Note: the PDK is modified. The flow below ran on ASAP7 with modified .lib files, in which the cells' delays, pin capacitances and power were randomly rescaled. The results are therefore not those of the original ASAP7. The other PDK files (.lef, .gds, wire RC) are unchanged.

**config.mk**
```make
export PLATFORM = asap7
export DESIGN_NAME = mem_arbiter_flat
export DESIGN_NICKNAME = d
export VERILOG_FILES = /design/src/rtl/mem_arbiter_if.sv /design/src/rtl/mem_arbiter.sv /design/src/flat_wrapper.sv
export SDC_FILE = /design/constraint.sdc
export NUM_CORES = 1
export LEC_CHECK = 0
export ABC_AREA = 0
export BC_NLDM_LIB_FILES = /design/modified/asap7sc7p5t_AO_RVT_FF_nldm_211120.lib /design/modified/asap7sc7p5t_INVBUF_RVT_FF_nldm_220122.lib /design/modified/asap7sc7p5t_OA_RVT_FF_nldm_211120.lib /design/modified/asap7sc7p5t_SIMPLE_RVT_FF_nldm_211120.lib /design/modified/asap7sc7p5t_SEQ_RVT_FF_nldm_220123.lib
export BUFFER_PORTS_ARGS = -buffer_cell BUFx2_ASAP7_75t_R
export CAP_MARGIN = 20
export CORE_MARGIN = 1
export CORE_UTILIZATION = 55
export CORNER = BC
export DETAILED_ROUTE_END_ITERATION = 6
export PLACE_DENSITY = 0.92
export REMOVE_ABC_BUFFERS = 1
export SYNTH_ARGS = -nofsm -noshare
export SYNTH_HDL_FRONTEND = slang
export SYNTH_SLANG_ARGS = --single-unit
```
**constraint.sdc**
```tcl
# times in ps, capacitances in fF
create_clock -name clk -period 330 [get_ports clk]
set_clock_uncertainty 5 [all_clocks]
set_input_delay 66 -clock clk [delete_from_list [all_inputs] [get_ports clk]]
set_output_delay 66 -clock clk [all_outputs]
set_load 0.5 [all_outputs]
```
**src/rtl/mem_arbiter_if.sv**
```systemverilog
// Bundle of fetch-port, data-port and memory-port signals around mem_arbiter.
// slave = the arbiter; master = the requesting stages plus the memory.
interface mem_arbiter_if #(
    parameter int ADDR_W = 16,
    parameter int DATA_W = 16
);
    logic              if_req;
    logic [ADDR_W-1:0] if_addr;
    logic              if_ready;
    logic [DATA_W-1:0] if_rdata;
    logic              if_stall;

    logic              dm_req;
    logic              dm_wr;
    logic [ADDR_W-1:0] dm_addr;
    logic [DATA_W-1:0] dm_wdata;
    logic              dm_ready;
    logic [DATA_W-1:0] dm_rdata;
    logic              dm_stall;

    logic [ADDR_W-1:0] mem_addr;
    logic [DATA_W-1:0] mem_wdata;
    logic              mem_rd;
    logic              mem_wr;
    logic              mem_busy;
    logic              mem_done;
    logic [DATA_W-1:0] mem_rdata;

    logic              err;

    modport slave (
        input  if_req, if_addr, dm_req, dm_wr, dm_addr, dm_wdata,
        input  mem_busy, mem_done, mem_rdata,
        output if_ready, if_rdata, if_stall, dm_ready, dm_rdata, dm_stall,
        output mem_addr, mem_wdata, mem_rd, mem_wr, err
    );

    modport master (
        output if_req, if_addr, dm_req, dm_wr, dm_addr, dm_wdata,
        output mem_busy, mem_done, mem_rdata,
        input  if_ready, if_rdata, if_stall, dm_ready, dm_rdata, dm_stall,
        input  mem_addr, mem_wdata, mem_rd, mem_wr, err
    );
endinterface

```
**src/rtl/mem_arbiter.sv**
```systemverilog
// Shares one single-port multi-cycle memory between fetch (IF) and data (DM).
// DM has priority, but after STARVE_MAX DM grants with fetch waiting, IF wins.
module mem_arbiter #(
    parameter int ADDR_W     = 16,
    parameter int DATA_W     = 16,
    parameter int STARVE_MAX = 4
) (
    input  logic         clk,
    input  logic         rst,
    mem_arbiter_if.slave bus
);
    localparam int STREAK_W = $clog2(STARVE_MAX + 1);

    localparam logic [2:0] S_IDLE     = 3'd0;
    localparam logic [2:0] S_ISSUE_IF = 3'd1;
    localparam logic [2:0] S_ISSUE_DM = 3'd2;
    localparam logic [2:0] S_WAIT_IF  = 3'd3;
    localparam logic [2:0] S_WAIT_DM  = 3'd4;
    localparam logic [2:0] S_RESP     = 3'd5;

    logic [2:0]          state_reg, state_next;
    logic                owner_dm_reg;
    logic                wr_reg;
    logic [ADDR_W-1:0]   addr_reg;
    logic [DATA_W-1:0]   wdata_reg;
    logic [DATA_W-1:0]   if_rdata_reg;
    logic [DATA_W-1:0]   dm_rdata_reg;
    logic [STREAK_W-1:0] streak_reg;
    logic                err_reg;

    logic starved;
    logic if_wins;
    logic grant;
    logic in_wait;

    assign starved = (streak_reg == STREAK_W'(STARVE_MAX));
    assign if_wins = bus.if_req && (!bus.dm_req || starved);
    assign grant   = (state_reg == S_IDLE) && (bus.if_req || bus.dm_req);
    assign in_wait = (state_reg == S_WAIT_IF) || (state_reg == S_WAIT_DM);

    always_comb begin
        state_next = state_reg;
        case (state_reg)
            S_IDLE:     if (bus.if_req || bus.dm_req)
                            state_next = if_wins ? S_ISSUE_IF : S_ISSUE_DM;
            S_ISSUE_IF: if (!bus.mem_busy) state_next = S_WAIT_IF;
            S_ISSUE_DM: if (!bus.mem_busy) state_next = S_WAIT_DM;
            S_WAIT_IF:  if (bus.mem_done)  state_next = S_RESP;
            S_WAIT_DM:  if (bus.mem_done)  state_next = S_RESP;
            S_RESP:     state_next = S_IDLE;
            default:    state_next = S_IDLE;
        endcase
    end

    always_ff @(posedge clk or posedge rst) begin
        if (rst) begin
            state_reg    <= S_IDLE;
            owner_dm_reg <= 1'b0;
            wr_reg       <= 1'b0;
            addr_reg     <= '0;
            wdata_reg    <= '0;
            if_rdata_reg <= '0;
            dm_rdata_reg <= '0;
            streak_reg   <= '0;
            err_reg      <= 1'b0;
        end else begin
            state_reg <= state_next;
            if (grant) begin
                owner_dm_reg <= !if_wins;
                if (if_wins) begin
                    addr_reg   <= bus.if_addr;
                    wr_reg     <= 1'b0;
                    streak_reg <= '0;
                end else begin
                    addr_reg  <= bus.dm_addr;
                    wdata_reg <= bus.dm_wdata;
                    wr_reg    <= bus.dm_wr;
                    // The streak only measures DM grants that made fetch wait.
                    if (!bus.if_req)
                        streak_reg <= '0;
                    else if (!starved)
                        streak_reg <= streak_reg + STREAK_W'(1);
                end
            end
            if (bus.mem_done && state_reg == S_WAIT_IF)
                if_rdata_reg <= bus.mem_rdata;
            if (bus.mem_done && state_reg == S_WAIT_DM && !wr_reg)
                dm_rdata_reg <= bus.mem_rdata;
            if (bus.mem_done && !in_wait)
                err_reg <= 1'b1;
        end
    end

    assign bus.mem_rd    = (state_reg == S_ISSUE_IF) || ((state_reg == S_ISSUE_DM) && !wr_reg);
    assign bus.mem_wr    = (state_reg == S_ISSUE_DM) && wr_reg;
    assign bus.mem_addr  = addr_reg;
    assign bus.mem_wdata = wdata_reg;
    assign bus.if_ready  = (state_reg == S_RESP) && !owner_dm_reg;
    assign bus.dm_ready  = (state_reg == S_RESP) && owner_dm_reg;
    assign bus.if_rdata  = if_rdata_reg;
    assign bus.dm_rdata  = dm_rdata_reg;
    assign bus.if_stall  = bus.if_req && !bus.if_ready;
    assign bus.dm_stall  = bus.dm_req && !bus.dm_ready;
    assign bus.err       = err_reg;
endmodule

```
**src/flat_wrapper.sv**
```systemverilog
// flat-port wrapper written by rule: the top's interface ports become plain ports
module mem_arbiter_flat 
#(
    parameter int ADDR_W     = 16,
    parameter int DATA_W     = 16,
    parameter int STARVE_MAX = 4
)
  (clk, rst, bus_if_req, bus_if_addr, bus_dm_req, bus_dm_wr, bus_dm_addr, bus_dm_wdata, bus_mem_busy, bus_mem_done, bus_mem_rdata, bus_if_ready, bus_if_rdata, bus_if_stall, bus_dm_ready, bus_dm_rdata, bus_dm_stall, bus_mem_addr, bus_mem_wdata, bus_mem_rd, bus_mem_wr, bus_err);
  mem_arbiter_if #(.ADDR_W(ADDR_W), .DATA_W(DATA_W)) bus_i ();
  input  logic clk;
  input  logic rst;
  input wire logic [$bits(bus_i.if_req)-1:0] bus_if_req;
  input wire logic [$bits(bus_i.if_addr)-1:0] bus_if_addr;
  input wire logic [$bits(bus_i.dm_req)-1:0] bus_dm_req;
  input wire logic [$bits(bus_i.dm_wr)-1:0] bus_dm_wr;
  input wire logic [$bits(bus_i.dm_addr)-1:0] bus_dm_addr;
  input wire logic [$bits(bus_i.dm_wdata)-1:0] bus_dm_wdata;
  input wire logic [$bits(bus_i.mem_busy)-1:0] bus_mem_busy;
  input wire logic [$bits(bus_i.mem_done)-1:0] bus_mem_done;
  input wire logic [$bits(bus_i.mem_rdata)-1:0] bus_mem_rdata;
  output wire logic [$bits(bus_i.if_ready)-1:0] bus_if_ready;
  output wire logic [$bits(bus_i.if_rdata)-1:0] bus_if_rdata;
  output wire logic [$bits(bus_i.if_stall)-1:0] bus_if_stall;
  output wire logic [$bits(bus_i.dm_ready)-1:0] bus_dm_ready;
  output wire logic [$bits(bus_i.dm_rdata)-1:0] bus_dm_rdata;
  output wire logic [$bits(bus_i.dm_stall)-1:0] bus_dm_stall;
  output wire logic [$bits(bus_i.mem_addr)-1:0] bus_mem_addr;
  output wire logic [$bits(bus_i.mem_wdata)-1:0] bus_mem_wdata;
  output wire logic [$bits(bus_i.mem_rd)-1:0] bus_mem_rd;
  output wire logic [$bits(bus_i.mem_wr)-1:0] bus_mem_wr;
  output wire logic [$bits(bus_i.err)-1:0] bus_err;
  assign bus_i.if_req = bus_if_req;
  assign bus_i.if_addr = bus_if_addr;
  assign bus_i.dm_req = bus_dm_req;
  assign bus_i.dm_wr = bus_dm_wr;
  assign bus_i.dm_addr = bus_dm_addr;
  assign bus_i.dm_wdata = bus_dm_wdata;
  assign bus_i.mem_busy = bus_mem_busy;
  assign bus_i.mem_done = bus_mem_done;
  assign bus_i.mem_rdata = bus_mem_rdata;
  assign bus_if_ready = bus_i.if_ready;
  assign bus_if_rdata = bus_i.if_rdata;
  assign bus_if_stall = bus_i.if_stall;
  assign bus_dm_ready = bus_i.dm_ready;
  assign bus_dm_rdata = bus_i.dm_rdata;
  assign bus_dm_stall = bus_i.dm_stall;
  assign bus_mem_addr = bus_i.mem_addr;
  assign bus_mem_wdata = bus_i.mem_wdata;
  assign bus_mem_rd = bus_i.mem_rd;
  assign bus_mem_wr = bus_i.mem_wr;
  assign bus_err = bus_i.err;
  mem_arbiter #(.ADDR_W(ADDR_W), .DATA_W(DATA_W), .STARVE_MAX(STARVE_MAX)) u_core (.clk(clk), .rst(rst), .bus(bus_i));
endmodule
```
**asap7_excerpts/config.mk**
```make
# Excerpt of asap7/config.mk
# The design's config.mk overrides what is set with ?=.
export DONT_USE_CELLS          = *x1p*_ASAP7* *xp*_ASAP7*
export DONT_USE_CELLS          += SDF* ICG*
export MIN_ROUTING_LAYER       ?= M2
export MIN_CLK_ROUTING_LAYER   ?= M4
export MAX_ROUTING_LAYER       ?= M7
```
**asap7_excerpts/tech.lef**
```lef
# Excerpt of asap7/lef/asap7_tech_1x_201209.lef
LAYER M1
  TYPE ROUTING ;
  DIRECTION VERTICAL ;
  PITCH 0.036 ;
  WIDTH 0.018 ;
END M1
LAYER M2
  TYPE ROUTING ;
  DIRECTION HORIZONTAL ;
  WIDTH 0.018 ;
  PITCH 0.045 0.036 ;
END M2
LAYER M3
  TYPE ROUTING ;
  DIRECTION VERTICAL ;
  PITCH 0.036 ;
  WIDTH 0.018 ;
END M3
LAYER M4
  TYPE ROUTING ;
  DIRECTION HORIZONTAL ;
  PITCH 0.048 ;
  WIDTH 0.024 ;
END M4
LAYER M5
  TYPE ROUTING ;
  DIRECTION VERTICAL ;
  PITCH 0.048 ;
  WIDTH 0.024 ;
END M5
LAYER M6
  TYPE ROUTING ;
  DIRECTION HORIZONTAL ;
  PITCH 0.064 ;
  WIDTH 0.032 ;
END M6
LAYER M7
  TYPE ROUTING ;
  DIRECTION VERTICAL ;
  PITCH 0.064 ;
  WIDTH 0.032 ;
  TYPE ROUTING ;
  DIRECTION VERTICAL ;
END M7
# Excerpt of asap7/lef/asap7sc7p5t_28_R_1x_220121a.lef
SITE asap7sc7p5t
  CLASS CORE ;
  SIZE 0.054 BY 0.270 ;
END asap7sc7p5t
```
**asap7_excerpts/setRC.tcl**
```tcl
# Excerpt of asap7/setRC.tcl
# kohm/um and fF/um, for estimates until the routed wires are extracted.
set_layer_rc -layer M2 -resistance 4.62311E-02 -capacitance 1.84542E-01
set_layer_rc -layer M3 -resistance 3.63251E-02 -capacitance 1.53955E-01
set_layer_rc -layer M4 -resistance 2.03083E-02 -capacitance 1.89434E-01
set_layer_rc -layer M5 -resistance 1.93005E-02 -capacitance 1.71593E-01
set_layer_rc -layer M6 -resistance 1.18619E-02 -capacitance 1.76146E-01
set_layer_rc -layer M7 -resistance 1.25311E-02 -capacitance 1.47030E-01
set_wire_rc -signal -resistance 3.23151E-02 -capacitance 1.73323E-01
set_wire_rc -clock -resistance 5.13971E-02 -capacitance 1.44549E-01
```
**asap7_excerpts/modified/cells.lib**
```liberty
/* Modified .lib (not the original ASAP7 values) */
/* An excerpt, not the whole library; the values are the modified ones that the flow read. It holds,
   for a selection of cell families, the type with the most total area after synthesis (run 1). It
   also covers part of the worst setup path after layout (run 1). Some of that path's arcs have
   their delay table, with only the index points near the path's slews and loads. Further tables are
   examples, with their first few index points only. Units and nominal conditions, the same in each
   file, are given once. Everything else is left out. */
/* /design/modified/asap7sc7p5t_AO_RVT_FF_nldm_211120.lib (modified) */
library (asap7sc7p5t_AO_RVT_FF_nldm_211120) {
  delay_model : table_lookup;
  capacitive_load_unit (1,ff);
  leakage_power_unit : "1pW";
  time_unit : "1ps";
  voltage_unit : "1V";
  nom_voltage : 0.77;
  lu_table_template (delay_template_7x7_x1) {
    variable_1 : input_net_transition;
    variable_2 : total_output_net_capacitance;
  }
  power_lut_template (power_template_7x7_x1) {
    variable_1 : input_transition_time;
    variable_2 : total_output_net_capacitance;
  }
  cell (AOI21x1_ASAP7_75t_R) {
    area : 0.11664;
    leakage_power () {
      value : 37.1646;
    }
    pin (Y) {
      direction : output;
      function : "(!A1 * !B) + (!A2 * !B)";
      timing () {
        related_pin : "A1";
        timing_sense : negative_unate;
        timing_type : combinational;
        cell_rise (delay_template_7x7_x1) {
          index_1 ("5, 10");
          index_2 ("0.36, 0.72, 1.44");
          values ( \
            "6.0875, 7.14446, 9.15832", \
            "7.04652, 8.22153, 10.2703" \
          );
        }
      }
      internal_power () {
        related_pin : "B";
        when : "(!A1 * !A2)";
        rise_power (power_template_7x7_x1) {
          index_1 ("5, 10");
          index_2 ("0.36, 0.72");
          values ( \
            "0.532672, 0.540514", \
            "0.523708, 0.528059" \
          );
        }
      }
    }
    pin (A1) {
      direction : input;
      capacitance : 1.72331;
      rise_capacitance : 1.70036;
      fall_capacitance : 1.72331;
    }
    pin (A2) {
      direction : input;
      capacitance : 1.51478;
      rise_capacitance : 1.51349;
      fall_capacitance : 1.51478;
    }
    pin (B) {
      direction : input;
      capacitance : 1.72585;
      rise_capacitance : 1.72585;
      fall_capacitance : 1.72239;
    }
  }
}
/* /design/modified/asap7sc7p5t_INVBUF_RVT_FF_nldm_220122.lib (modified) */
library (asap7sc7p5t_INVBUF_RVT_FF_nldm_211120) {
  lu_table_template (delay_template_7x7_x1) {
    variable_1 : input_net_transition;
    variable_2 : total_output_net_capacitance;
  }
  cell (BUFx2_ASAP7_75t_R) {
    area : 0.0729;
    leakage_power () {
      value : 41.7497;
    }
    pin (Y) {
      direction : output;
      function : "A";
      timing () {
        related_pin : "A";
        timing_sense : positive_unate;
        timing_type : combinational;
        cell_fall (delay_template_7x7_x1) {
          index_1 ("10, 20");
          index_2 ("1.44, 2.88");
          values ( \
            "13.68, 15.693", \
            "16.5243, 18.5453" \
          );
        }
      }
    }
    pin (A) {
      direction : input;
      capacitance : 0.652057;
      rise_capacitance : 0.652057;
      fall_capacitance : 0.651678;
    }
  }
  cell (INVx1_ASAP7_75t_R) {
    area : 0.04374;
    leakage_power () {
      value : 16.6343;
    }
    pin (Y) {
      direction : output;
      function : "!A";
      timing () {
        related_pin : "A";
        timing_sense : negative_unate;
        timing_type : combinational;
        cell_rise (delay_template_7x7_x1) {
          index_1 ("20, 40");
          index_2 ("1.44, 2.88, 5.76");
          values ( \
            "9.82141, 13.6632, 20.1262", \
            "13.0783, 18.2246, 26.0173" \
          );
        }
      }
    }
    pin (A) {
      direction : input;
      capacitance : 0.895668;
      rise_capacitance : 0.895618;
      fall_capacitance : 0.895668;
    }
  }
}
/* /design/modified/asap7sc7p5t_OA_RVT_FF_nldm_211120.lib (modified) */
library (asap7sc7p5t_OA_RVT_FF_nldm_211120) {
  lu_table_template (delay_template_7x7_x1) {
    variable_1 : input_net_transition;
    variable_2 : total_output_net_capacitance;
  }
  power_lut_template (power_template_7x7_x1) {
    variable_1 : input_transition_time;
    variable_2 : total_output_net_capacitance;
  }
  cell (OA21x2_ASAP7_75t_R) {
    area : 0.10206;
    leakage_power () {
      value : 80.5072;
    }
    pin (Y) {
      direction : output;
      function : "(A1 * B) + (A2 * B)";
      timing () {
        related_pin : "A1";
        timing_sense : positive_unate;
        timing_type : combinational;
        cell_rise (delay_template_7x7_x1) {
          index_1 ("5, 10, 20");
          index_2 ("1.44, 2.88");
          values ( \
            "9.62586, 11.1833", \
            "10.5253, 12.0831", \
            "12.2498, 13.7916" \
          );
        }
      }
      internal_power () {
        related_pin : "B";
        when : "(!A1 * A2)";
        rise_power (power_template_7x7_x1) {
          index_1 ("5, 10");
          index_2 ("1.44, 2.88");
          values ( \
            "0.249843, 0.261405", \
            "0.243054, 0.253849" \
          );
        }
      }
    }
    pin (A1) {
      direction : input;
      capacitance : 0.624541;
      rise_capacitance : 0.616221;
      fall_capacitance : 0.624541;
    }
    pin (A2) {
      direction : input;
      capacitance : 0.654975;
      rise_capacitance : 0.654975;
      fall_capacitance : 0.654905;
    }
    pin (B) {
      direction : input;
      capacitance : 0.642684;
      rise_capacitance : 0.642684;
      fall_capacitance : 0.635545;
    }
  }
}
/* /design/modified/asap7sc7p5t_SIMPLE_RVT_FF_nldm_211120.lib (modified) */
library (asap7sc7p5t_SIMPLE_RVT_FF_nldm_250407) {
  lu_table_template (delay_template_7x7) {
    variable_1 : input_net_transition;
    variable_2 : total_output_net_capacitance;
  }
  cell (AND3x1_ASAP7_75t_R) {
    area : 0.08748;
    cell_leakage_power : 48.3617;
    leakage_power () {
      value : 48.3617;
    }
    pin (Y) {
      direction : output;
      function : "(A * B * C)";
      timing () {
        related_pin : "C";
        timing_sense : positive_unate;
        timing_type : combinational;
        cell_rise (delay_template_7x7) {
          index_1 ("10, 20, 40");
          index_2 ("1.44, 2.88");
          values ( \
            "12.2426, 14.9153", \
            "12.967, 15.6469", \
            "14.047, 16.7725" \
          );
        }
      }
    }
    pin (A) {
      direction : input;
      capacitance : 0.836252;
      rise_capacitance : 0.8351;
      fall_capacitance : 0.836252;
    }
    pin (B) {
      direction : input;
      capacitance : 0.783932;
      rise_capacitance : 0.783932;
      fall_capacitance : 0.769633;
    }
    pin (C) {
      direction : input;
      capacitance : 0.826134;
      rise_capacitance : 0.826134;
      fall_capacitance : 0.810852;
    }
  }
  cell (NAND2x1_ASAP7_75t_R) {
    area : 0.08748;
    cell_leakage_power : 31.3998;
    leakage_power () {
      value : 31.3998;
    }
    pin (Y) {
      direction : output;
      function : "(!A) + (!B)";
      timing () {
        related_pin : "A";
        timing_sense : negative_unate;
        timing_type : combinational;
        cell_rise (delay_template_7x7) {
          index_1 ("5, 10, 20");
          index_2 ("0.72, 1.44");
          values ( \
            "5.42846, 6.83004", \
            "6.57579, 7.98574", \
            "8.60601, 10.2836" \
          );
        }
      }
    }
    pin (A) {
      direction : input;
      capacitance : 1.32715;
      rise_capacitance : 1.32715;
      fall_capacitance : 1.28573;
    }
    pin (B) {
      direction : input;
      capacitance : 1.32908;
      rise_capacitance : 1.3271;
      fall_capacitance : 1.32908;
    }
  }
  cell (NOR2x1_ASAP7_75t_R) {
    area : 0.08748;
    cell_leakage_power : 33.4872;
    leakage_power () {
      value : 33.4872;
    }
    pin (Y) {
      direction : output;
      function : "(!A * !B)";
      timing () {
        related_pin : "B";
        timing_sense : negative_unate;
        timing_type : combinational;
        cell_fall (delay_template_7x7) {
          index_1 ("10, 20");
          index_2 ("0.72, 1.44, 2.88");
          values ( \
            "7.80311, 9.97955, 13.8371", \
            "9.69132, 12.5692, 17.1713" \
          );
        }
      }
    }
    pin (A) {
      direction : input;
      capacitance : 1.39448;
      rise_capacitance : 1.34752;
      fall_capacitance : 1.39448;
    }
    pin (B) {
      direction : input;
      capacitance : 1.41336;
      rise_capacitance : 1.41336;
      fall_capacitance : 1.41085;
    }
  }
  cell (OR3x1_ASAP7_75t_R) {
    area : 0.08748;
    cell_leakage_power : 65.526;
    leakage_power () {
      value : 65.526;
    }
    pin (Y) {
      direction : output;
      function : "(A) + (B) + (C)";
      timing () {
        related_pin : "A";
        timing_sense : positive_unate;
        timing_type : combinational;
        cell_rise (delay_template_7x7) {
          index_1 ("5, 10, 20");
          index_2 ("0.72, 1.44");
          values ( \
            "6.69031, 8.08429", \
            "7.63277, 9.02852", \
            "8.92011, 10.336" \
          );
        }
      }
    }
    pin (A) {
      direction : input;
      capacitance : 0.889025;
      rise_capacitance : 0.889025;
      fall_capacitance : 0.887355;
    }
    pin (B) {
      direction : input;
      capacitance : 0.833934;
      rise_capacitance : 0.817986;
      fall_capacitance : 0.833934;
    }
    pin (C) {
      direction : input;
      capacitance : 0.878924;
      rise_capacitance : 0.861102;
      fall_capacitance : 0.878924;
    }
  }
  cell (TIEHIx1_ASAP7_75t_R) {
    area : 0.04374;
    cell_leakage_power : 0.415126;
    leakage_power () {
      value : 0.415126;
    }
    pin (H) {
      direction : output;
      function : "1";
    }
  }
  cell (XOR2x2_ASAP7_75t_R) {
    area : 0.16038;
    cell_leakage_power : 107.25;
    leakage_power () {
      value : 107.25;
    }
    pin (Y) {
      direction : output;
      function : "(A * !B) + (!A * B)";
      timing () {
        related_pin : "A";
        timing_sense : non_unate;
        timing_type : combinational;
        cell_rise (delay_template_7x7) {
          index_1 ("5, 10");
          index_2 ("1.44, 2.88, 5.76");
          values ( \
            "15.9602, 17.7464, 20.7871", \
            "16.974, 18.7631, 21.8032" \
          );
        }
      }
    }
    pin (A) {
      direction : input;
      capacitance : 1.00578;
      rise_capacitance : 0.927906;
      fall_capacitance : 1.00578;
    }
    pin (B) {
      direction : input;
      capacitance : 1.09256;
      rise_capacitance : 1.09256;
      fall_capacitance : 1.08595;
    }
  }
}
/* /design/modified/asap7sc7p5t_SEQ_RVT_FF_nldm_220123.lib (modified) */
library (asap7sc7p5t_SEQ_RVT_FF_nldm_220123) {
  lu_table_template (delay_template_7x7) {
    variable_1 : input_net_transition;
    variable_2 : total_output_net_capacitance;
  }
  power_lut_template (passive_power_template_7x1) {
    variable_1 : input_transition_time;
  }
  cell (DFFASRHQNx1_ASAP7_75t_R) {
    area : 0.37908;
    leakage_power () {
      value : 179.231;
    }
    pin (QN) {
      direction : output;
      function : "IQN";
      timing () {
        related_pin : "CLK";
        timing_sense : non_unate;
        timing_type : rising_edge;
        cell_fall (delay_template_7x7) {
          index_1 ("20, 40, 80");
          index_2 ("5.76, 11.52");
          values ( \
            "44.3329, 55.6716", \
            "47.359, 58.7047", \
            "51.3794, 62.7372" \
          );
        }
      }
    }
    pin (CLK) {
      direction : input;
      capacitance : 0.709444;
      rise_capacitance : 0.709444;
      fall_capacitance : 0.709171;
      internal_power () {
        when : "(!D * !RESETN * !SETN * !QN)";
        rise_power (passive_power_template_7x1) {
          index_1 ("5, 10, 20");
          values ( \
            "0.498405, 0.491193, 0.484208" \
          );
        }
      }
    }
    pin (D) {
      direction : input;
      capacitance : 0.879035;
      rise_capacitance : 0.879035;
      fall_capacitance : 0.874921;
    }
    pin (RESETN) {
      direction : input;
      capacitance : 1.1321;
      rise_capacitance : 1.1321;
      fall_capacitance : 1.12843;
    }
    pin (SETN) {
      direction : input;
      capacitance : 1.64189;
      rise_capacitance : 1.63858;
      fall_capacitance : 1.64189;
    }
    ff (IQN,IQNN) {
      clear : "!SETN";
      clocked_on : "CLK";
      next_state : "!D";
      preset : "!RESETN";
    }
  }
}
```
(results with the modified .lib)
# ---- The excerpt's cells in the synthesized netlist (run 1)
# lib_cell count area_um2
set synth_cell_usage {}
lappend synth_cell_usage {DFFASRHQNx1 73 27.673}
lappend synth_cell_usage {OA21x2 49 5.001}
lappend synth_cell_usage {AOI21x1 33 3.849}
lappend synth_cell_usage {INVx1 77 3.368}
lappend synth_cell_usage {NAND2x1 22 1.925}
lappend synth_cell_usage {OR3x1 20 1.750}
lappend synth_cell_usage {BUFx2 13 0.948}
lappend synth_cell_usage {AND3x1 7 0.612}
lappend synth_cell_usage {XOR2x2 1 0.160}
lappend synth_cell_usage {NOR2x1 1 0.087}
lappend synth_cell_usage {TIEHIx1 1 0.044}
lappend synth_cell_usage {{types not in the excerpt (17)} 72 7.246}
lappend synth_cell_usage {total 369 52.663}

# ---- Worst setup path after layout (run 1), arc by arc
# Loads are pin plus wire capacitance. Wire resistance can move a delay away from a plain table lookup.
dict set report layout_path_start {
  path_type {flip-flop to output port}
  launch_clock_arrival_ps 46.3
}
# lib_cell arc edges wire_delay_in_ps input_transition_ps load_cap_fF cell_delay_ps out_arrival_ps
set layout_arcs {}
lappend layout_arcs {DFFASRHQNx1 CLK->QN rise->fall 0.0 33.6 7.54 49.3 95.6}
lappend layout_arcs {INVx1 A->Y fall->rise 1.1 38.0 3.95 20.5 117.2}
lappend layout_arcs {AND2x2 B->Y rise->rise 0.2 27.5 18.76 23.9 141.3}
lappend layout_arcs {AND3x1 C->Y rise->rise 1.2 39.7 2.40 15.8 158.3}
lappend layout_arcs {NOR2x1 B->Y rise->fall 0.2 11.9 0.78 8.3 166.8}
lappend layout_arcs {BUFx2 A->Y fall->fall 0.1 11.8 0.79 13.3 180.1}
dict set report layout_capture {
  t_arrival_ps 180.2
  t_required_ps 259.0
  slack_ps 78.8
}

(results with the modified .lib)
==> metrics.txt, run 1 <==
area of the core=91.85 sq um; setup-violating endpoint count in the final report=0; data required time of the critical path=259 ps; arrival time worst endpoint=180 ps; final critical delay including setup and external delays=251.2 ps; worst-case setup margin in the final layout=78.79 ps; ratio of final minimum period to clock period=76.12%; Die ar.=138.9 sq um; GR M2 Demand/Resource=21.30%; M3 capacity usage during global routing=18.97%; RSZ-0062 raised after global routing=no; number of instances in the synthesized netlist=369; length of the first detailed-routing pass in iterations=3; fraction of the yosys area taken by sequential cells=52.55%; initial core utilization=57.33%; compound-cell area share of the yosys netlist=26.25%; GR Layer Usage M4=6.424%; via count=4050; setup slack after placement=101.2 ps; number of port buffers=141; clock buffer count from CTS=9; kind of critical path=register to output pin; Routed wire per std cell=1.726 microns; yosys synthesis warning count=1; Avg Synthesized Cell Area=0.1427 sq um; post-synthesis adder-cell area fraction=0%; MaxCap Viol Count=0; leakage power=21.00 nW; max-slew violation total from the final report=0; Worst IR Drop VDD=10.43 mV; DRC violations left=0; power per cell area=36080 nW/um^2; Max-Slew Margin vs Limit=64.28%; Iter 0 DRT Violations=150; antenna diode count=0; total gr overflow=0; register cell area after layout=27.67 sq um; area of the multi-input gates=19.14 sq um; Setup crit start kind=register; clock root cell=BUFx2; floorplan die height=11.79 microns; clk buf depth=2; critical path's largest stage delay=49 ps; pin count of the biggest net entering global routing=44; dominant combinational cell family by area after synthesis=compound AO/OA/AOI/OAI gates; dominant register cell in the synthesized netlist=DFFASRHQNx1; classification of the worst-slack hold path=primary input to register; global-route usage over all layers=10.08%; net count of the finished layout=646; wire length of the first global-routing pass=1814 microns; actual transition at the worst max-transition pin=114.3 ps; number of placement rows=35; CTS tree=done; total of fill cells in the finished design=474; library cell contributing the largest single delay on the critical path=DFFASRHQNx1; quantity of gates resized following cts=0; post-synthesis to final-layout area growth=29.79%; simple-gate share of the synthesized area=9.801%; number of global-route vias before repair=3797; fmax=3.981 GHz; cell breakdown of the critical path=INVx1, AND2x2, AND3x1, NOR2x1, BUFx2; mapped cell area=52.66 sq um; final hold violations=0; post-detailed-route via-to-cell ratio=6.231; count of state elements after synthesis=73; clock slew at reported path FFs=34 ps; Hold-fix buffers, CTS=0; Async SR Flop Fraction=100.0%; Clk Latency, worst-skew pair=47 ps; Die X-Extent=11.79 microns; total I/O pin count=142; final estimated routing congestion in global placement=0.5639; antenna-violating nets left=0; setup total negative slack=0 ps; Yosys cell types=28; Routed Wire Length=1122 microns; biggest fanout along the worst timing path=18; outcome=complete, no violations; Critical Path End Type=output pin; half-perimeter wire length after detailed placement=870.4 microns; fraction of layout instances using a drive strength above 1=38.79%; H-tree Lvls=3; area share of xor/xnor cells in the synthesized design=0.3045%; total number of clock tree sinks=73; Final Total Pwr=0.002466 W; layer with the highest usage=M2; post-CTS setup-driven buffer insertion count=0
report_power, final:
part | leakage [nW] | switching, W | internal (W)
Clock | 0.651 | 0.000163 | 0.000185
Sequential | 8.36 | 0.000131 | 0.000862
Combinational | 12.0 | 0.000442 | 0.000683
Total | 21.0 | 0.000736 | 0.00173
path summary, 6_finish.rpt:
| check | end | slack (ps) | start | depth (start not counted) |
|---|---|---|---|---|
| hold / removal | u_core.bus.if_rdata[3] | 23 | bus_mem_rdata[3] | 2 |
| max in group asynchronous | u_core.bus.mem_wdata[5] | 199 | rst | 3 |
| setup / recovery | bus_if_stall | 79 | u_core.state_reg[2] | 5 |
| hold reg to reg | u_core.bus.mem_addr[7] | 29 | u_core.bus.mem_addr[7] | 1 |
| min in group asynchronous | u_core.bus.if_rdata[1] | 41 | rst | 2 |
| setup reg to reg | u_core.wr_reg | 128 | u_core.streak_reg[0] | 6 |
stage by stage:
step           hold slack (ps)  util (%)  area (sq um)  cells
2_1_floorplan            27.06         -         53.44    417
3_3_place_gp             27.93     72.21         66.32    633
3_5_place_dp             28.09     72.21         66.32    633
4_1_cts                  23.19     74.06         68.03    649
5_1_grt                  20.30     74.41         68.35    650
6_report                 23.29     74.41         68.35    650
cell usage after synthesis, types with 2 or more instances:
master / count / area (sq um)
OAI21x1: 2 / 0.2333
NAND2x1: 22 / 1.925
AND2x2: 4 / 0.3499
AO21x2: 2 / 0.2041
BUFx5: 2 / 0.2333
OA21x2: 49 / 5.001
OA211x2: 2 / 0.2333
AND3x1: 7 / 0.6124
INVx1: 77 / 3.368
AO32x1: 4 / 0.4666
BUFx3: 4 / 0.3499
AND4x1: 2 / 0.2041
BUFx2: 13 / 0.9477
DFFASRHQNx1: 73 / 27.67
BUFx6f: 4 / 0.5832
OR3x1: 20 / 1.750
AOI21x1: 33 / 3.849
AO21x1: 39 / 3.412
cells in the final DEF, fill, tap and decap left out, types with 2 or more instances in the layout:
cell type / instances
AND4x1: 2
AND3x1: 7
INVx1: 76
BUFx2: 150
BUFx16f: 3
NAND2x1: 22
OA211x2: 2
OA21x2: 49
AOI21x1: 33
BUFx3: 3
OAI21x1: 2
AND2x2: 4
AO21x2: 2
INVx2: 4
TIEHIx1: 73
BUFx6f: 2
AO21x1: 39
AO32x1: 4
INVx5: 2
DFFASRHQNx1: 73
OR3x1: 20
cell type report:
cell class / count / area share [%]
clock buffers: 11 / 1.898
clock inverters: 5 / 0.5973
inverters: 78 / 5.034
multi-input cells: 193 / 28.01
flip-flops and latches: 73 / 40.49
well taps: 70 / 2.986
tie cells: 73 / 4.672
repair buffers: 147 / 16.32
per-layer routing:
layer | up-vias | routed length, microns
M1 | 1525 | -
M2 | 2147 | 360
M3 | 319 | 513
M4 | 59 | 202
M5 | 0 | 45
M6 | 0 | 0
M7 | - | 0
cells by family (layout without fill, tap and decap cells):
kind of cell / after synthesis / after routing
buffers and inverters: 102 / 241
DFF: 73 / 73
and+or+nand+nor: 58 / 58
AOI/OAI and AO/OA: 134 / 134
xor gates and xnor gates: 1 / 1
other: 1 / 73
critical path: cells and delay by family, from the launching register on:
family	cells	cell delay, ps
AND/OR/NAND/NOR	3	48
flip-flops	1	49
buffers and inverters	2	34
(Power assumes the default switching activity.)
==> run 2, diff against run 1 <==
--- a/config.mk
+++ b/config.mk
@@ -10,10 +10,10 @@
 export BUFFER_PORTS_ARGS = -buffer_cell BUFx2_ASAP7_75t_R
 export CAP_MARGIN = 20
 export CORE_MARGIN = 1
-export CORE_UTILIZATION = 55
+export CORE_UTILIZATION = 52
 export CORNER = BC
 export DETAILED_ROUTE_END_ITERATION = 6
-export PLACE_DENSITY = 0.92
+export PLACE_DENSITY = 0.88
 export REMOVE_ABC_BUFFERS = 1
 export SYNTH_ARGS = -nofsm -noshare
 export SYNTH_HDL_FRONTEND = slang
==> constraint.sdc (replaced) <==
# times in ps, capacitances in fF
create_clock -name clk -period 260 [get_ports clk]
set_clock_uncertainty 5 [all_clocks]
set_input_delay 52 -clock clk [delete_from_list [all_inputs] [get_ports clk]]
set_output_delay 52 -clock clk [all_outputs]
set_load 0.5 [all_outputs]
(results with the modified .lib)
==> run 2 against run 1 <==
Sequential power grew 27%. Sequential cell count did not move. Routed wire length decreased by 2.9%. Non-clock buffer count rose by 3. Global-route usage down 0.78 points. Clock power rose by 14%. Clock-buffer cell count unchanged. Via count barely moved. Hold slack worse by 14 ps. Combinational power grew 28%. Critical path depth stayed put. Die area grew 4.8%.
==> metrics.txt, run 2 (same netlist as run 1, synthesis figures left out) <==
final critical delay including setup and external delays=239.0 ps; M3 WL=492 microns (-4.1%); number of port buffers=141 (unchanged); final hold violations=0 (unchanged); classification of the worst-slack hold path=primary input to register; critical path's largest stage delay=50 ps (about the same); Worst IR Drop VDD=12.82 mV (+23%); Setup crit start kind=register; clock buffer count from CTS=9 (unchanged); pin count of the biggest net entering global routing=36 (-18%); data required time of the critical path=203 ps (-56 ps); post-CTS setup-driven buffer insertion count=0 (unchanged); total gr overflow=0 (unchanged); Worst path top cell family by delay=flip-flops; Critical Path End Type=output pin; ratio of final minimum period to clock period=91.91%; clk buf depth=2 (unchanged); H-tree Lvls=3 (unchanged); worst reg2reg setup slack=57 ps (-71 ps); wire length of the first global-routing pass=1806 microns (-0.44%); MaxCap Viol Count=0 (unchanged); depth of the critical timing path with buffers and inverters included=5 (unchanged); leakage power=20.80 nW (-0.95%); DRC violations left=0 (unchanged); length of routed M4 wiring=170 microns (-16%); number of cell instances on the worst register-to-register path=5 (-1); area of the core=97.10 sq um (+5.7%); timing endpoint of the critical path=bus_if_stall; Die X-Extent=12.06 microns (+2.4%); Iter 0 DRT Violations=74 (-51%); cell breakdown of the critical path=INVx1, AND2x2, AND3x1, NOR2x1, BUFx2; global-route usage over all layers=9.296% (-0.78 points); Crit path buffers/inverters=2 (unchanged); net count of the finished layout=649 (+0.46%); clock root cell=BUFx2; Final Total Pwr=0.003087 W (+25%); length of the first detailed-routing pass in iterations=4 (+1); arrival time worst endpoint=182 ps (+2 ps); setup slack after placement=58.19 ps (-43.03 ps); setup-violating endpoint count in the final report=0 (unchanged); RSZ-0062 raised after global routing=no; via count=4047 (-0.074%); biggest fanout along the worst timing path=18 (unchanged); source of the critical timing path=u_core.state_reg[2]; max-slew violation total from the final report=0 (unchanged); total number of clock tree sinks=73 (unchanged); post-synthesis to final-layout area growth=29.73% (about the same); Max-Slew Margin vs Limit=63.62% (-0.66 points); setup total negative slack=0 ps (unchanged); CTS tree=done; fraction of layout instances using a drive strength above 1=39.11% (+0.31 points); Critical R2R Launch=u_core.state_reg[0]; antenna diode count=0 (unchanged); most frequent cells in the layout=BUFx2, INVx1, DFFASRHQNx1, TIEHIx1, OA21x2; number of global-route vias before repair=3891 (+2.5%); outcome=complete, no violations; sum of routed wire segments on M2=385 microns (+6.9%); library cell contributing the largest single delay on the critical path=DFFASRHQNx1; half-perimeter wire length after detailed placement=860.9 microns (-1.1%); Die ar.=145.5 sq um (+4.8%); power per cell area=45180 nW/um^2 (+25%); most common library cell in the layout ignoring fill and taps=BUFx2; worst-case setup margin in the final layout=21.03 ps (-57.76 ps); Hold-fix buffers, CTS=0 (unchanged); initial core utilization=54.23% (-3.1 points); post-detailed-route via-to-cell ratio=6.179 (-0.84%); floorplan die height=12.06 microns (+2.4%); quantity of gates resized following cts=0 (unchanged); post-route worst hold slack=9.077 ps (-14.22 ps); Routed wire per std cell=1.664 microns (-3.6%); terminus of the critical flop-to-flop path=u_core.wr_reg; number of placement rows=36 (+2.9%); Final Core Density=70.36% (-4.1 points); actual transition at the worst max-transition pin=116.4 ps (+2.099 ps); Clk Latency, worst-skew pair=47 ps (about the same); clock slew at reported path FFs=35 ps (about the same); final estimated routing congestion in global placement=0.5604 (-0.62%); Routed Wire Length=1090 microns (-2.9%); antenna-violating nets left=0 (unchanged); fmax=4.185 GHz; total I/O pin count=142 (unchanged); DR top layer=M5; kind of critical path=register to output pin
## run 2: layout make-up
class / instances / area (sq um)
fillers: 496 / 28.78
flip-flops and latches: 73 / 27.67
multi-input cells: 193 / 19.14
repair buffers: 150 / 11.24
inverters: 78 / 3.441
tie cells: 73 / 3.193
well taps: 72 / 2.100
clock buffers: 11 / 1.079
clock inverters: 5 / 0.4520
## run 2: stage by stage
step	cells	area, sq um
after global placement	639	66.79
after detailed placement	639	66.79
after CTS	655	68.32
after floorplan	417	53.44
final	655	68.32
after global routing	655	68.32
## run 2: per-layer routing
metal,vias to the layer above,track usage (%)
M6,0,0
M5,0,3.002
M2,2126,20.24
M1,1531,-
M7,-,0
M4,63,5.485
M3,327,17.35
## run 2: how the worst min path moves through the flow
stage                                 start                 endpoint  slack (ps)  depth (start not counted)
finish                     bus_mem_rdata[8]   u_core.bus.dm_rdata[8]           9                          2
global placement     u_core.bus.mem_addr[2]   u_core.bus.mem_addr[2]          28                          1
detailed placement   u_core.bus.mem_addr[8]   u_core.bus.mem_addr[8]          28                          1
floorplan           u_core.bus.mem_addr[10]  u_core.bus.mem_addr[10]          27                          1
global route               bus_mem_rdata[8]   u_core.bus.if_rdata[8]           6                          2
CTS                        bus_mem_rdata[8]   u_core.bus.if_rdata[8]           8                          2
## run 2: where the power goes
group	leakage [nW]	switching (W)	internal, W
clock network	0.556	0.000206	0.000190
registers	8.36	0.000166	0.00109
logic	11.9	0.000554	0.000876
total	20.8	0.000926	0.00216
## run 2: worst register-to-register path, delay by kind of cell (launching register included)
kind	cells	stage delay, ps
simple gates	2	56
buf+inv	1	18
flops	1	58
compound gates	2	57
==> run 3, diff against run 2 <==
--- a/config.mk
+++ b/config.mk
@@ -10,10 +10,10 @@
 export BUFFER_PORTS_ARGS = -buffer_cell BUFx2_ASAP7_75t_R
 export CAP_MARGIN = 20
 export CORE_MARGIN = 1
-export CORE_UTILIZATION = 52
+export CORE_UTILIZATION = 25
 export CORNER = BC
 export DETAILED_ROUTE_END_ITERATION = 6
-export PLACE_DENSITY = 0.88
+export PLACE_DENSITY = 0.53
 export REMOVE_ABC_BUFFERS = 1
 export SYNTH_ARGS = -nofsm -noshare
 export SYNTH_HDL_FRONTEND = slang
(results with the modified .lib)
==> run 3 against run 2 <==
Utilization shrank 37 points. Register-to-register slack gained 9 ps. Clock-buffer cell count grew 1. Critical path depth is the same. Power grew 3.3%. First-iteration DRC count shrank 23%. Cell area grew 2.2%. Cell count grew 5.2%. Global-route usage shrank 3.5 points. Non-clock buffer count grew 2. Clock power grew 24%. Hold slack gained 3.2 ps. Largest power group unchanged. Highest routed layer unchanged.
==> metrics.txt, run 3 (same netlist as run 1, synthesis figures left out) <==
Worst IR Drop VDD=7.826 mV (-39%); most frequent cells in the layout=BUFx2, INVx1, DFFASRHQNx1, TIEHIx1, OA21x2; Clk Latency, worst-skew pair=45 ps (-2 ps); number of cells on the worst hold path=2 (unchanged); Crit path buffers/inverters=2 (unchanged); half-perimeter wire length after detailed placement=989.1 microns (+15%); sum of routed wire segments on M2=523 microns (+36%); total of fill cells in the finished design=1008 (+100%); pin count of the biggest net entering global routing=42 (+17%); antenna diode count=0 (unchanged); Worst path top cell family by delay=simple AND/OR/NAND/NOR gates; internal power component=0.002273 W (+5.2%); floorplan die height=16.51 microns (+37%); clock root cell=BUFx4; quantity of gates resized following cts=0 (unchanged); area of the core=207.1 sq um (+110%); M3 WL=533 microns (+8.3%); ratio of final minimum period to clock period=90.16% (-1.7 points); number of port buffers=141 (unchanged); MaxCap Viol Count=0 (unchanged); power per cell area=45660 nW/um^2 (+1.1%); number of cell instances on the worst register-to-register path=6 (+1); Die ar.=272.7 sq um (+87%); RSZ-0062 raised after global routing=no; wire length of the first global-routing pass=1998 microns (+11%); post-detailed-route via-to-cell ratio=5.868 (-5.0%); DRC violations left=0 (unchanged); biggest fanout along the worst timing path=18 (unchanged); clock slew at reported path FFs=19 ps (-16 ps); setup slack after placement=48.33 ps (-9.863 ps); setup total negative slack=0 ps (unchanged); post-CTS setup-driven buffer insertion count=0 (unchanged); Setup crit start kind=register; H-tree Lvls=3 (unchanged); global-route usage over all layers=5.817% (-3.5 points); number of global-route vias before repair=3933 (+1.1%); classification of the worst-slack hold path=primary input to register; leakage power=21.09 nW (+1.4%); outcome=complete, no violations; fraction of power consumed by the clock network=15.4% (+2.6 points); net count of the finished layout=651 (+0.31%); length of routed M4 wiring=193 microns (+14%); depth of the critical timing path with buffers and inverters included=5 (unchanged); register share of total power=39.6% (-1.2 points); data required time of the critical path=203 ps (about the same); Max-Slew Margin vs Limit=66.19% (+2.6 points); worst-case setup margin in the final layout=25.57 ps (+4.543 ps); fmax=4.266 GHz (+1.9%); Sw Ratio=28.75% (-1.3 points); fraction of layout instances using a drive strength above 1=39.11% (unchanged); total number of clock tree sinks=73 (unchanged); total gr overflow=0 (unchanged); Routed wire per std cell=1.878 microns (+13%); CTS tree=done; initial core utilization=25.43% (-29 points); total I/O pin count=142 (unchanged); Die X-Extent=16.51 microns (+37%); antenna-violating nets left=0 (unchanged); final estimated routing congestion in global placement=0.5442 (-2.9%); post-route worst hold slack=12.28 ps (+3.203 ps); actual transition at the worst max-transition pin=108.2 ps (-8.211 ps); setup-violating endpoint count in the final report=0 (unchanged); most common library cell in the layout ignoring fill and taps=BUFx2; Critical Path End Type=output pin; max-slew violation total from the final report=0 (unchanged); clk buf depth=2 (unchanged); reported net switching power=0.0009169 W (-1.0%); cell breakdown of the critical path=INVx1, AND2x2, AND3x1, NOR2x1, BUFx2; Hold-fix buffers, CTS=0 (unchanged); final hold violations=0 (unchanged); worst reg2reg setup slack=66 ps (+9 ps); via count=4043 (-0.099%); critical path's largest stage delay=47 ps (-2 ps); library cell contributing the largest single delay on the critical path=DFFASRHQNx1; part of the power in combinational logic=45.1% (-1.2 points); number of placement rows=53 (+47%); post-synthesis to final-layout area growth=32.64%; Iter 0 DRT Violations=57 (-23%); clock buffer count from CTS=9 (unchanged); kind of critical path=register to output pin; arrival time worst endpoint=177 ps (-5 ps); Routed Wire Length=1294 microns (+19%); length of the first detailed-routing pass in iterations=3 (-1); final critical delay including setup and external delays=234.4 ps (-4.543 ps)
-- run 3: power by group through the flow --
stage | logic, W | clock network, W | registers, W
2_1_floorplan | 0.000953 | 0 | 0.00127
3_3_place_gp | 0.00144 | 0 | 0.00128
3_5_place_dp | 0.00145 | 0 | 0.00128
4_1_cts | 0.00145 | 0.000497 | 0.00126
5_1_grt | 0.00150 | 0.000509 | 0.00127
6_report | 0.00144 | 0.000490 | 0.00126
-- run 3: layout make-up --
cell class,instances,area [sq um],area share [%]
Clock inverter,2,0.1166,0.1670
Timing Repair Buffer,152,11.53,16.51
Sequential cell,73,27.67,39.62
Tap cell,106,3.091,4.425
Multi-Input combinational cell,193,19.14,27.41
Tie cell,73,3.193,4.571
Clock buffer,12,1.662,2.379
Inverter,78,3.441,4.926
-- run 3: metrics by stage --
step | total power, W | util (%) | std cells | cell area (sq um)
3_3_place_gp | 0.002721 | 32.87 | 675 | 68.07
6_report | 0.003189 | 33.73 | 689 | 69.85
2_1_floorplan | 0.002223 | - | 417 | 53.44
4_1_cts | 0.003209 | 33.73 | 689 | 69.85
3_5_place_dp | 0.002728 | 32.87 | 675 | 68.07
5_1_grt | 0.003282 | 33.73 | 689 | 69.85
-- run 3: final timing paths --
kind                                   startpoint                 endpoint
max                           u_core.state_reg[2]             bus_if_stall
min                             bus_mem_rdata[14]  u_core.bus.if_rdata[14]
max reg2reg                   u_core.state_reg[0]   u_core.bus.mem_addr[6]
min reg2reg                u_core.bus.mem_addr[4]   u_core.bus.mem_addr[4]
max in group asynchronous                     rst   u_core.bus.dm_rdata[1]
min in group asynchronous                     rst  u_core.bus.mem_wdata[8]
-- run 3: per-layer routing --
layer / part of all wire (%) / vias to the layer above / global-route usage, %
M5: 3.4 / 0 / 2.082
M3: 41 / 253 / 9.885
M1: - / 1533 / -
M6: 0 / 0 / 0
M2: 40 / 2206 / 13.18
M4: 15 / 51 / 3.825
M7: 0 / - / 0
